## src/rtl/gate_match_monitor.sv

```systemverilog
// Registered condition monitor over a WIDTH-bit channel vector:
// selectable match test, popcount, zero flag, debounce and event count.
module gate_match_monitor #(
   parameter int WIDTH         = 3,
   parameter int STABLE_CYCLES = 4,
   parameter int EVT_W         = 8,
   localparam int CW           = $clog2(WIDTH + 1)
) (
   input  logic             clk,
   input  logic             rst,
   input  logic             en,
   input  logic [1:0]       mode,
   input  logic [WIDTH-1:0] din,
   input  logic             clr_evt,
   output logic             match,
   output logic             zero,
   output logic [CW-1:0]    ones_cnt,
   output logic             stable,
   output logic             match_rise,
   output logic [EVT_W-1:0] evt_cnt
);

   localparam int RW = $clog2(STABLE_CYCLES + 1);

   typedef enum logic [1:0] {
      IDLE,
      TRACK,
      STABLE
   } state_t;

   logic [WIDTH-1:0] din_q;
   logic [1:0]       mode_q;
   logic [CW-1:0]    pop;
   logic             hit;
   logic             rise;
   state_t           state;
   state_t           state_nx;
   logic [RW-1:0]    run_cnt;
   logic [RW-1:0]    run_nx;

   // Stage 1: data and mode travel together so a mode change stays aligned
   always_ff @(posedge clk or posedge rst) begin
      if (rst) begin
         din_q  <= '0;
         mode_q <= 2'b00;
      end else if (en) begin
         din_q  <= din;
         mode_q <= mode;
      end
   end

   always_comb begin
      pop = '0;
      for (int i = 0; i < WIDTH; i++) begin
         pop = pop + CW'(din_q[i]);
      end
   end

   always_comb begin
      hit = 1'b0;
      case (mode_q)
         2'b00:   hit = (pop == CW'(1));
         2'b01:   hit = (pop != '0);
         2'b10:   hit = ({pop, 1'b0} > (CW + 1)'(WIDTH));
         default: hit = ^din_q;
      endcase
   end

   assign rise = en & hit & ~match;

   // Stage 2: registered flags
   always_ff @(posedge clk or posedge rst) begin
      if (rst) begin
         match      <= 1'b0;
         zero       <= 1'b0;
         ones_cnt   <= '0;
         match_rise <= 1'b0;
      end else begin
         match_rise <= 1'b0;
         if (en) begin
            match      <= hit;
            zero       <= (din_q == '0);
            ones_cnt   <= pop;
            match_rise <= rise;
         end
      end
   end

   // An explicit clear is honoured even while sampling is paused
   always_ff @(posedge clk or posedge rst) begin
      if (rst) begin
         evt_cnt <= '0;
      end else if (clr_evt) begin
         evt_cnt <= '0;
      end else if (rise && (evt_cnt != '1)) begin
         evt_cnt <= evt_cnt + EVT_W'(1);
      end
   end

   always_ff @(posedge clk or posedge rst) begin
      if (rst) begin
         state   <= IDLE;
         run_cnt <= '0;
      end else begin
         state   <= state_nx;
         run_cnt <= run_nx;
      end
   end

   always_comb begin
      state_nx = state;
      run_nx   = run_cnt;
      if (!en) begin
         state_nx = IDLE;
         run_nx   = '0;
      end else begin
         case (state)
            IDLE: begin
               state_nx = TRACK;
               run_nx   = '0;
            end
            TRACK: begin
               if (hit != match) begin
                  run_nx = '0;
               end else if (run_cnt == RW'(STABLE_CYCLES - 1)) begin
                  state_nx = STABLE;
                  run_nx   = '0;
               end else begin
                  run_nx = run_cnt + RW'(1);
               end
            end
            STABLE: begin
               if (hit != match) begin
                  state_nx = TRACK;
                  run_nx   = '0;
               end
            end
            default: begin
               state_nx = IDLE;
               run_nx   = '0;
            end
         endcase
      end
   end

   assign stable = (state == STABLE);

endmodule

```

## config.mk

```make
export PLATFORM = asap7
export DESIGN_NAME = gate_match_monitor
export DESIGN_NICKNAME = d
export VERILOG_FILES = /design/src/rtl/gate_match_monitor.sv
export SDC_FILE = /design/constraint.sdc
export NUM_CORES = 1
export LEC_CHECK = 0
export BUFFER_PORTS_ARGS = -buffer_cell BUFx2_ASAP7_75t_R
export CAP_MARGIN = 20
export CORE_MARGIN = 0.75
export CORE_UTILIZATION = 35
export CORNER = BC
export DETAILED_ROUTE_END_ITERATION = 7
export HOLD_SLACK_MARGIN = 6.0
export PLACE_DENSITY_LB_ADDON = 0.15
export SYNTH_ARGS = -nofsm -noshare
export SYNTH_HDL_FRONTEND = slang
export SYNTH_SLANG_ARGS = --single-unit
```

## constraint.sdc

```tcl
# times in ps, capacitances in fF
create_clock -name clk -period 820 [get_ports clk]
set_clock_uncertainty 5 [all_clocks]
set_input_delay 164 -clock clk [delete_from_list [all_inputs] [get_ports clk]]
set_output_delay 164 -clock clk [all_outputs]
set_load 1 [all_outputs]
```

==> out/results.ini, run 1 <==
[power]
p_switching_w=0.00002734
p_int_w=0.00004910
powerDensity_nw_per_um2=3350
netSwitchingFraction=0.3576
seqPwrFrac=0.453
comb_power_share=0.299
pwr-share-clk=0.248
peakVddDrop_v=0.0007193
p_leak_nw=10.52

[placement]
port_buffers=22
gp_congestion=0.5210
place_area_um2=22.53
hpwl_um=242.9

[critical_path]
cp-end-kind=primary output
critPathMaxFanout=5
cp_slowest_stage_delay_ps=55
startpoint=state[1]$_DFFE_PP0P_
arrival_ps=143
worstSetupPathType=reg -> out
slowest_stage=DFFASRHQNx1
worstReg2RegStart=din_q[1]$_DFFE_PP0P_
crit_path_start_kind=register
required_ps=651
path_cells=INVx1 > AND2x2 > BUFx2

[cts]
holdBufCountCts=0
cts_tree=built
htreeDepth=1
cts_buffers=3
post_cts_resized=0
path_clk_slew_ps=28
clock_latency_ps=35
ctsLongestPathBuffers=2
clock-sinks=23
postCtsSetupRepairBufs=0
root_buffer=BUFx2

[global_route]
grt_pass1_vias=1254
grt-ovfl-total=0
grtUsageTotal=0.05404
grt_max_degree=24
grt_pass1_wl_um=532

[timing]
fin_crit_ps=312.0
slew_viol_final=0
setup_viol=0
maxSlewHeadroom=0.5532
fmax_mhz=3205
rsz0062_at_grt=no
worstMarginPinSlew_ps=143.0
finalHoldViolations=0
min_period_over_period=0.3805
fin_tns_setup_ps=0

[synthesis]
netlist.area_leader.share=0.4654
synth.avg_cell_area_um2=0.1388
ys_warn_count=1
syn_area_um2=18.74
ys_top_cells_by_count=INVx1, DFFASRHQNx1, NAND2x1
yosys_register_bits=23
yosysSeqAreaShare=0.4654
netlist_instances=135
post-synth-top-area-cell=DFFASRHQNx1
ys.flop_type=DFFASRHQNx1
ys_async_sr_fraction=1.000
synth_cell_types=30
synthTopCellsByArea=DFFASRHQNx1, INVx1, NAND2x1
yosysMostFrequentCell=INVx1

[worst_hold_path]
hold_start=evt_cnt[7]$_DFFE_PP0P_
hold_class=reg -> reg

[run_status]
status=completed

[drt]
wl_m4_um=18
ant_nets=0
drt_pass1_iterations=2
viasPerCell=5.534
drc=0
wl_m3_um=151
wl_um=313
m2_length_um=130
drt-initial-drc-count=28
avgRoutedWirePerCell_um=1.349
vias=1284

[layout]
fillers=288
syn_to_final_growth_pct=21.79
multi_input_area_um2=8.369
nets=191
fin_util=0.4459
diodes=0
seq_area_um2=8.719
fin_area_um2=22.82
drive_gt1_frac=0.3167

[die]
rows=26
dieArea_um2=77.72
pin_count=23
start_util=0.3661
core_region_area_um2=51.18
die_w_um=8.816
fp.dieH_um=8.816

[flow_run]
cap_violations=0

-- worst max-delay path: cells and delay by family (launching register included) --
family,cells,cell delay (ps)
DFF,1,55
and+or+nand+nor,1,20
buffers and inverters,2,32
-- through the flow --
stage / setup WS (ps) / hold WS [ps] / total power, W / std cells
2_1_floorplan: 546.8 / 38.67 / 0.00005470 / 157
5_1_grt: 501.4 / 44.32 / 0.00008043 / 232
6_report: 508.0 / 42.18 / 0.00007645 / 232
3_5_place_dp: 509.4 / 41.83 / 0.00005864 / 228
4_1_cts: 506.9 / 42.43 / 0.00007742 / 232
3_3_place_gp: 510.5 / 41.68 / 0.00005842 / 228
-- cells by family after synthesis --
kind of cell	Yosys count	share of synthesized area
fa+ha+maj	1	0.01089
other cells	1	0.002335
flops	23	0.4654
buf+inv	33	0.08560
simple gates	47	0.2405
xor+xnor	1	0.008560
compound gates	29	0.1868
-- power by group through the flow --
stage	clock, W	sequential (W)	combinational [W]
finish	0.0000189	0.0000347	0.0000228
global route	0.0000212	0.0000350	0.0000243
CTS	0.0000197	0.0000347	0.0000230
detailed placement	0	0.0000357	0.0000230
global placement	0	0.0000356	0.0000228
floorplan	0	0.0000354	0.0000193
-- cell usage in the layout, fill, tap and decap left out, types with 2 or more instances in the layout --
| master | instances |
|---|---|
| AND4x1 | 3 |
| NAND2x1 | 12 |
| TIEHIx1 | 23 |
| DFFASRHQNx1 | 23 |
| OA21x2 | 10 |
| AO21x1 | 9 |
| INVx1 | 30 |
| BUFx2 | 26 |
| AOI211x1 | 2 |
| NOR2x1 | 2 |
| AND3x1 | 9 |
| OA211x2 | 2 |
| OR4x1 | 4 |
| AND2x2 | 5 |
| AND3x2 | 6 |
-- registers in the layout (all words and copies together), names as in the netlist --
| register | count |
|---|---|
| evt_cnt | 8 |
| din_q | 3 |
| run_cnt | 3 |
| mode_q | 2 |
| ones_cnt | 2 |
| state | 2 |
| match | 1 |
| match_rise | 1 |
| zero | 1 |
-- routing by layer --
layer	share of wire	global-route usage
M2	0.42	0.1238
M3	0.48	0.1032
M4	0.058	0.01598
M5	0.035	0.02125
M6	0	0
M7	0	0
-- worst paths after layout --
path,slack [ps],cells past startpoint,end
min in group asynchronous,154,2,evt_cnt[1]$_DFFE_PP0P_
setup / recovery,508,3,stable
setup reg to reg,523,7,evt_cnt[7]$_DFFE_PP0P_
max in group asynchronous,632,2,evt_cnt[6]$_DFFE_PP0P_
hold reg to reg,42,1,evt_cnt[6]$_DFFE_PP0P_
hold / removal,42,1,evt_cnt[6]$_DFFE_PP0P_
-- final cells by class --
cell class / instances / area share
Sequential cell: 23 / 0.3821
Multi-Input combinational cell: 78 / 0.3668
Timing Repair Buffer: 22 / 0.07029
Tap cell: 52 / 0.06645
Inverter: 30 / 0.05751
Tie cell: 23 / 0.04409
Clock buffer: 4 / 0.01278
Note: power is estimated with default switching activity, not from simulation.
==> inputs of run 2 (changes only) <==
--- a/config.mk
+++ b/config.mk
@@ -5,6 +5,7 @@
 export SDC_FILE = /design/constraint.sdc
 export NUM_CORES = 1
 export LEC_CHECK = 0
+export ABC_AREA = 1
 export BUFFER_PORTS_ARGS = -buffer_cell BUFx2_ASAP7_75t_R
 export CAP_MARGIN = 20
 export CORE_MARGIN = 0.75
==> constraint.sdc (replaced) <==
# times in ps, capacitances in fF
create_clock -name clk -period 313 [get_ports clk]
set_clock_uncertainty 5 [all_clocks]
set_input_delay 62.6 -clock clk [delete_from_list [all_inputs] [get_ports clk]]
set_output_delay 62.6 -clock clk [all_outputs]
set_load 1 [all_outputs]
==> out/results.ini, run 2 <==
[layout]
top_register=evt_cnt
most-common-layout-cells=INVx1, NOR2x1, BUFx2
fillers=302  ; +4.9%
syn_to_final_growth_pct=20.47
diodes=0  ; unchanged
largest_register_ffs=8  ; unchanged
layout_commonest_cell=INVx1
nets=207  ; +8.4%
top_regs=evt_cnt x8, din_q x3, run_cnt x3
drive_gt1_frac=0.2194  ; -0.09728

[drt]
vias=1311  ; +2.1%
wl_m4_um=15  ; -17%
wl_um=326  ; +4.2%
drt-initial-drc-count=23  ; -18%
drt_pass1_iterations=2  ; unchanged
viasPerCell=5.202  ; -6.0%
drc=0  ; unchanged
m2_length_um=138  ; +6.2%
wl_m3_um=160  ; +6.0%
ant_nets=0  ; unchanged
avgRoutedWirePerCell_um=1.294  ; -4.1%

[die]
rows=28  ; +7.7%
start_util=0.3564  ; -0.009709
dieArea_um2=83.81  ; +7.8%
die_w_um=9.155  ; +3.8%
fp.dieH_um=9.155  ; +3.8%
pin_count=23  ; unchanged
core_region_area_um2=57.56  ; +12%

[critical_path]
cp_top_family=adder cells
path_cells=INVx1 > FAx1 > INVx1 > OAI21x1 > AOI21x1 > OAI21x1 > NAND2x2 > NOR2x2 > AOI21x1
required_ps=334  ; -317 ps
r2r_end=state[0]$_DFFE_PP0P_
ff2ff_setup_slack_ps=47  ; -477 ps
worst-path-stages=9  ; +6
arrival_ps=287  ; +144 ps
critPathMaxFanout=5  ; unchanged
worstReg2RegStart=din_q[1]$_DFFE_PP0P_
cp_slowest_stage_delay_ps=62  ; +8 ps
startpoint=din_q[1]$_DFFE_PP0P_
worstSetupEndpoint=state[0]$_DFFE_PP0P_
crit_buf_inv=2  ; unchanged
worstSetupPathType=reg -> reg
crit_path_start_kind=register
slowest_stage=FAx1
cp-end-kind=register
worstRegToRegCells=9  ; +2

[global_route]
grt_max_degree=24  ; unchanged
grt_pass1_wl_um=563  ; +5.8%
grtUsageTotal=0.05192  ; -0.002115
grt_pass1_vias=1250  ; -0.32%
grt-ovfl-total=0  ; unchanged

[cts]
holdBufCountCts=0  ; unchanged
cts_tree=built
clock_latency_ps=36  ; about the same
cts_buffers=3  ; unchanged
clock-sinks=23  ; unchanged
post_cts_resized=0  ; unchanged
path_clk_slew_ps=29  ; about the same
postCtsSetupRepairBufs=0  ; unchanged
htreeDepth=1  ; unchanged
root_buffer=BUFx2
ctsLongestPathBuffers=2  ; unchanged

[synthesis]
yosysSeqAreaShare=0.4250  ; -0.04035
synth.avg_cell_area_um2=0.1359  ; -2.1%
synthTopCellsByArea=DFFASRHQNx1, NOR2x1, OAI21x1
ys_async_sr_fraction=1.000  ; unchanged
ys.flop_type=DFFASRHQNx1
post-synth-top-area-cell=DFFASRHQNx1
ys_warn_count=1  ; unchanged
netlist_instances=151  ; +12%
syn_area_um2=20.51  ; +9.5%
synth_cell_types=26  ; -13%
netlist.area_leader.share=0.4250  ; -0.04035
yosysMostFrequentCell=INVx1
yosys_register_bits=23  ; unchanged
ys_top_cells_by_count=INVx1, NOR2x1, DFFASRHQNx1

[timing]
slew_viol_final=0  ; unchanged
fmax_mhz=3753
worstMarginPinSlew_ps=145.3  ; +2.337 ps
maxSlewHeadroom=0.5459  ; -0.007304
setup_viol=0  ; unchanged
finalHoldViolations=0  ; unchanged
rsz0062_at_grt=no
fin_crit_ps=266.5
min_period_over_period=0.8513
fin_tns_setup_ps=0  ; unchanged
whs_ps=24.42  ; -17.76 ps

[placement]
port_buffers=22  ; unchanged
gp_congestion=0.5087  ; -2.4%
hpwl_um=262.5  ; +8.1%

[run_status]
status=completed

[flow_run]
cap_violations=0  ; unchanged

[worst_hold_path]
hold_class=in -> reg

[power]
peakVddDrop_v=0.002087  ; +190%
p_leak_nw=10.16  ; -3.4%
powerDensity_nw_per_um2=9212  ; +170%

## run 2: changes by cell type after synthesis, moves of 4 or more
cell     previous run  this run
NAND2x1            12         4
OA21x2             10         0
INVx2               0         5
AND3x2              6         0
NOR2x1              2        26
AND3x1              9         2
NAND3x1             0         4
OAI21x1             0        16
AOI21x1             1        13
## run 2: worst min path at each step
stage                           startpoint                     end  slack [ps]  cells past startpoint
global route                       clr_evt  evt_cnt[7]$_DFFE_PP0P_          22                      2
floorplan           run_cnt[2]$_DFFE_PP0P_  run_cnt[2]$_DFFE_PP0P_          31                      1
CTS                                clr_evt  evt_cnt[7]$_DFFE_PP0P_          24                      2
detailed placement  run_cnt[2]$_DFFE_PP0P_  run_cnt[2]$_DFFE_PP0P_          33                      1
finish                             clr_evt  evt_cnt[7]$_DFFE_PP0P_          24                      2
global placement    run_cnt[2]$_DFFE_PP0P_  run_cnt[2]$_DFFE_PP0P_          34                      1
## run 2: cells by family (layout without fill, tap and decap cells)
group           after synthesis  in the layout  share of synthesized area
fa+ha+maj                     1              1                   0.009950
flops                        23             23                     0.4250
buf+inv                      38             61                    0.09808
compound gates               40             40                     0.2168
simple gates                 48             48                     0.2480
other cells                   1             23                   0.002132
## run 2: where the power goes
group	total, W	leakage (nW)	switching [W]	internal [W]
Clock	0.0000517	0.174	0.0000345	0.0000172
Combinational	0.0000800	7.53	0.0000532	0.0000268
Sequential	0.0000959	2.46	0.0000108	0.0000851
## run 2: worst register-to-register path: cells and delay by family (launching register included)
family	cells	stage delay, ps
DFF	1	55
adders and majority gates	1	63
and+or+nand+nor	2	41
AOI/OAI and AO/OA	4	58
buffers and inverters	2	36
## run 2: stage by stage
| step | total power [W] | cell area, um2 | cells | worst slack (ps) | util |
|---|---|---|---|---|---|
| floorplan | 0.0001661 | 21.48 | 173 | 65.65 | - |
| global placement | 0.0001783 | 24.42 | 248 | 56.83 | 0.4243 |
| detailed placement | 0.0001791 | 24.42 | 248 | 46.84 | 0.4243 |
| CTS | 0.0002301 | 24.71 | 252 | 44.12 | 0.4293 |
| global route | 0.0002381 | 24.71 | 252 | 31.47 | 0.4293 |
| finish | 0.0002277 | 24.71 | 252 | 46.53 | 0.4293 |
## run 2: final cells by class
| class | count | area, um2 | share of cell area |
|---|---|---|---|
| clock buffers | 4 | 0.2916 | 0.01180 |
| inverters | 35 | 1.720 | 0.06962 |
| multi-input cells | 89 | 9.739 | 0.3941 |
| flip-flops and latches | 23 | 8.719 | 0.3528 |
| well taps | 56 | 1.633 | 0.06608 |
| tie cells | 23 | 1.006 | 0.04071 |
| repair buffers | 22 | 1.604 | 0.06490 |
## run 2: metal layers
| layer | vias to the layer above | global-route usage | share of wire |
|---|---|---|---|
| M1 | 531 | - | - |
| M2 | 722 | 0.1135 | 0.42 |
| M3 | 40 | 0.1037 | 0.49 |
| M4 | 18 | 0.01486 | 0.046 |
| M5 | 0 | 0.02010 | 0.034 |
| M6 | 0 | 0 | 0 |
| M7 | - | 0 | 0 |
==> inputs of run 3 (changes only) <==
--- a/config.mk
+++ b/config.mk
@@ -8,6 +8,7 @@
 export ABC_AREA = 1
 export BUFFER_PORTS_ARGS = -buffer_cell BUFx2_ASAP7_75t_R
 export CAP_MARGIN = 20
+export CORE_ASPECT_RATIO = 0.5
 export CORE_MARGIN = 0.75
 export CORE_UTILIZATION = 35
 export CORNER = BC
==> constraint.sdc (replaced) <==
# times in ps, capacitances in fF
create_clock -name clk -period 313 [get_ports clk]
set_clock_uncertainty 5 [all_clocks]
set_input_delay 46.95 -clock clk [delete_from_list [all_inputs] [get_ports clk]]
set_output_delay 46.95 -clock clk [all_outputs]
set_load 1 [all_outputs]
==> out/results.ini, run 3 (synthesis gave the netlist of run 2 again) <==
[drt]
vias=1349  ; +2.9%
viasPerCell=5.740  ; +10%
wl_um=332  ; +1.8%
avgRoutedWirePerCell_um=1.413  ; +9.2%
drt-initial-drc-count=26  ; +13%
drc=0  ; unchanged
drt_pass1_iterations=2  ; unchanged
ant_nets=0  ; unchanged

[cts]
ctsLongestPathBuffers=2  ; unchanged
clock-sinks=23  ; unchanged
path_clk_slew_ps=19  ; -10 ps
cts_tree=built
clock_latency_ps=40  ; +4 ps
cts_buffers=3  ; unchanged
post_cts_resized=0  ; unchanged
htreeDepth=1  ; unchanged
root_buffer=BUFx4

[critical_path]
startpoint=din_q[1]$_DFFE_PP0P_
critPathMaxFanout=5  ; unchanged
required_ps=336  ; +3 ps
worstReg2RegStart=din_q[1]$_DFFE_PP0P_
worstSetupPathType=reg -> reg
cp-end-kind=register
ff2ff_setup_slack_ps=51  ; +4 ps
crit_path_start_kind=register
arrival_ps=286  ; about the same

[power]
pwr-share-clk=0.258  ; +0.031
peakVddDrop_v=0.003220  ; +54%
seqPwrFrac=0.404  ; -0.017
comb_power_share=0.338  ; -0.014
p_leak_nw=10.30  ; +1.4%
p_switching_w=0.00009813  ; -0.41%
netSwitchingFraction=0.4128  ; -0.01997
p_int_w=0.0001396  ; +8.1%
powerDensity_nw_per_um2=9762  ; +6.0%

[layout]
nets=208  ; +0.48%
layout_commonest_cell=INVx1
top_regs=evt_cnt x8, din_q x3, run_cnt x3
fillers=299  ; -0.99%
most-common-layout-cells=INVx1, NOR2x1, BUFx2
fin_util=0.4395  ; +0.01014
syn_to_final_growth_pct=18.69
top_register=evt_cnt
largest_register_ffs=8  ; unchanged
drive_gt1_frac=0.2234  ; +0.003962
diodes=0  ; unchanged

[timing]
finalHoldViolations=0  ; unchanged
fmax_mhz=3810  ; +1.5%
slew_viol_final=0  ; unchanged
fin_crit_ps=262.5  ; -3.967 ps
min_period_over_period=0.8387  ; -0.01267
fin_tns_setup_ps=0  ; unchanged
rsz0062_at_grt=no
worstMarginPinSlew_ps=145.6  ; +0.2881 ps
setup_viol=0  ; unchanged
maxSlewHeadroom=0.5450  ; -0.0009000

[placement]
port_buffers=22  ; unchanged
gp_congestion=0.5456  ; +7.3%
hpwl_um=255.3  ; -2.7%

[flow_run]
cap_violations=0  ; unchanged

[worst_hold_path]
hold_class=in -> reg
hold_start=din[0]

[die]
die_w_um=12.33  ; +35%
core_region_area_um2=55.40  ; -3.7%
start_util=0.3703  ; +0.01388
pin_count=23  ; unchanged
rows=19  ; -32%
dieArea_um2=85.21  ; +1.7%
fp.dieH_um=6.913  ; -24%

[global_route]
grt_max_degree=24  ; unchanged
m2_usage=0.1234  ; +0.009882
m3_usage=0.1015  ; -0.002177
grt-ovfl-total=0  ; unchanged
top_usage_layer=M2
grtUsagem4=0.02039  ; +0.005528
grtUsageTotal=0.05229  ; +0.0003693
grt_pass1_wl_um=588  ; +4.4%
grt_pass1_vias=1392  ; +11%

[run_status]
status=completed

## run 3: timing repair
action	4_1_cts	5_1_grt
endpoints found under the setup margin	0	0
endpoints found under the hold margin	1	0
setup buffers	0	0
hold buffers	1	0
## run 3: stage by stage
step                      instances  setup slack [ps]  instance area, um2  hold WS (ps)  total power (W)
after floorplan                 173             65.65               21.48         31.13        0.0001661
after global placement          230             56.07               23.90         33.17        0.0001786
after detailed placement        230             49.77               23.90         32.84        0.0001790
after CTS                       235             48.55               24.35         11.42        0.0002401
after global routing            235             36.76               24.35         11.15        0.0002485
final                           235             50.50               24.35         11.73        0.0002377
## run 3: critical path, stage by stage, from the launching register on
cell,delay [ps]
DFFASRHQNx1,53
INVx1,15
FAx1,60
INVx1,19
OAI21x1,12
AOI21x1,14
OAI21x1,21
NAND2x2,25
NOR2x2,14
AOI21x1,11
## run 3: final timing paths
path / to / cells after the start
hold / removal: din_q[0]$_DFFE_PP0P_ / 2
max in group asynchronous: evt_cnt[7]$_DFFE_PP0P_ / 2
setup / recovery: state[0]$_DFFE_PP0P_ / 9
hold reg to reg: run_cnt[2]$_DFFE_PP0P_ / 1
setup reg to reg: state[0]$_DFFE_PP0P_ / 9
min in group asynchronous: state[0]$_DFFE_PP0P_ / 2
## run 3: layer usage
metal / vias to the layer above / wire length, um / part of all wire
M7: - / 0 / 0
M6: 0 / 0 / 0
M5: 0 / 8 / 0.024
M4: 15 / 17 / 0.051
M3: 42 / 151 / 0.45
M2: 759 / 155 / 0.47
M1: 533 / - / -
## run 3: cell type report
class | instances | area [um2] | share of cell area
multi-input combinational | 89 | 9.739 | 0.4000
tie | 23 | 1.006 | 0.04132
clock buffer | 4 | 0.3791 | 0.01557
tap | 38 | 1.108 | 0.04551
sequential | 23 | 8.719 | 0.3581
inverter | 35 | 1.720 | 0.07066
timing repair buffer | 23 | 1.677 | 0.06886
## run 3: power by group through the flow
stage / sequential [W] / clock [W] / combinational [W]
6_report: 0.0000960 / 0.0000614 / 0.0000803
5_1_grt: 0.0000969 / 0.0000660 / 0.0000855
4_1_cts: 0.0000962 / 0.0000628 / 0.0000811
3_5_place_dp: 0.0000984 / 0 / 0.0000806
3_3_place_gp: 0.0000983 / 0 / 0.0000803
2_1_floorplan: 0.0000961 / 0 / 0.0000700
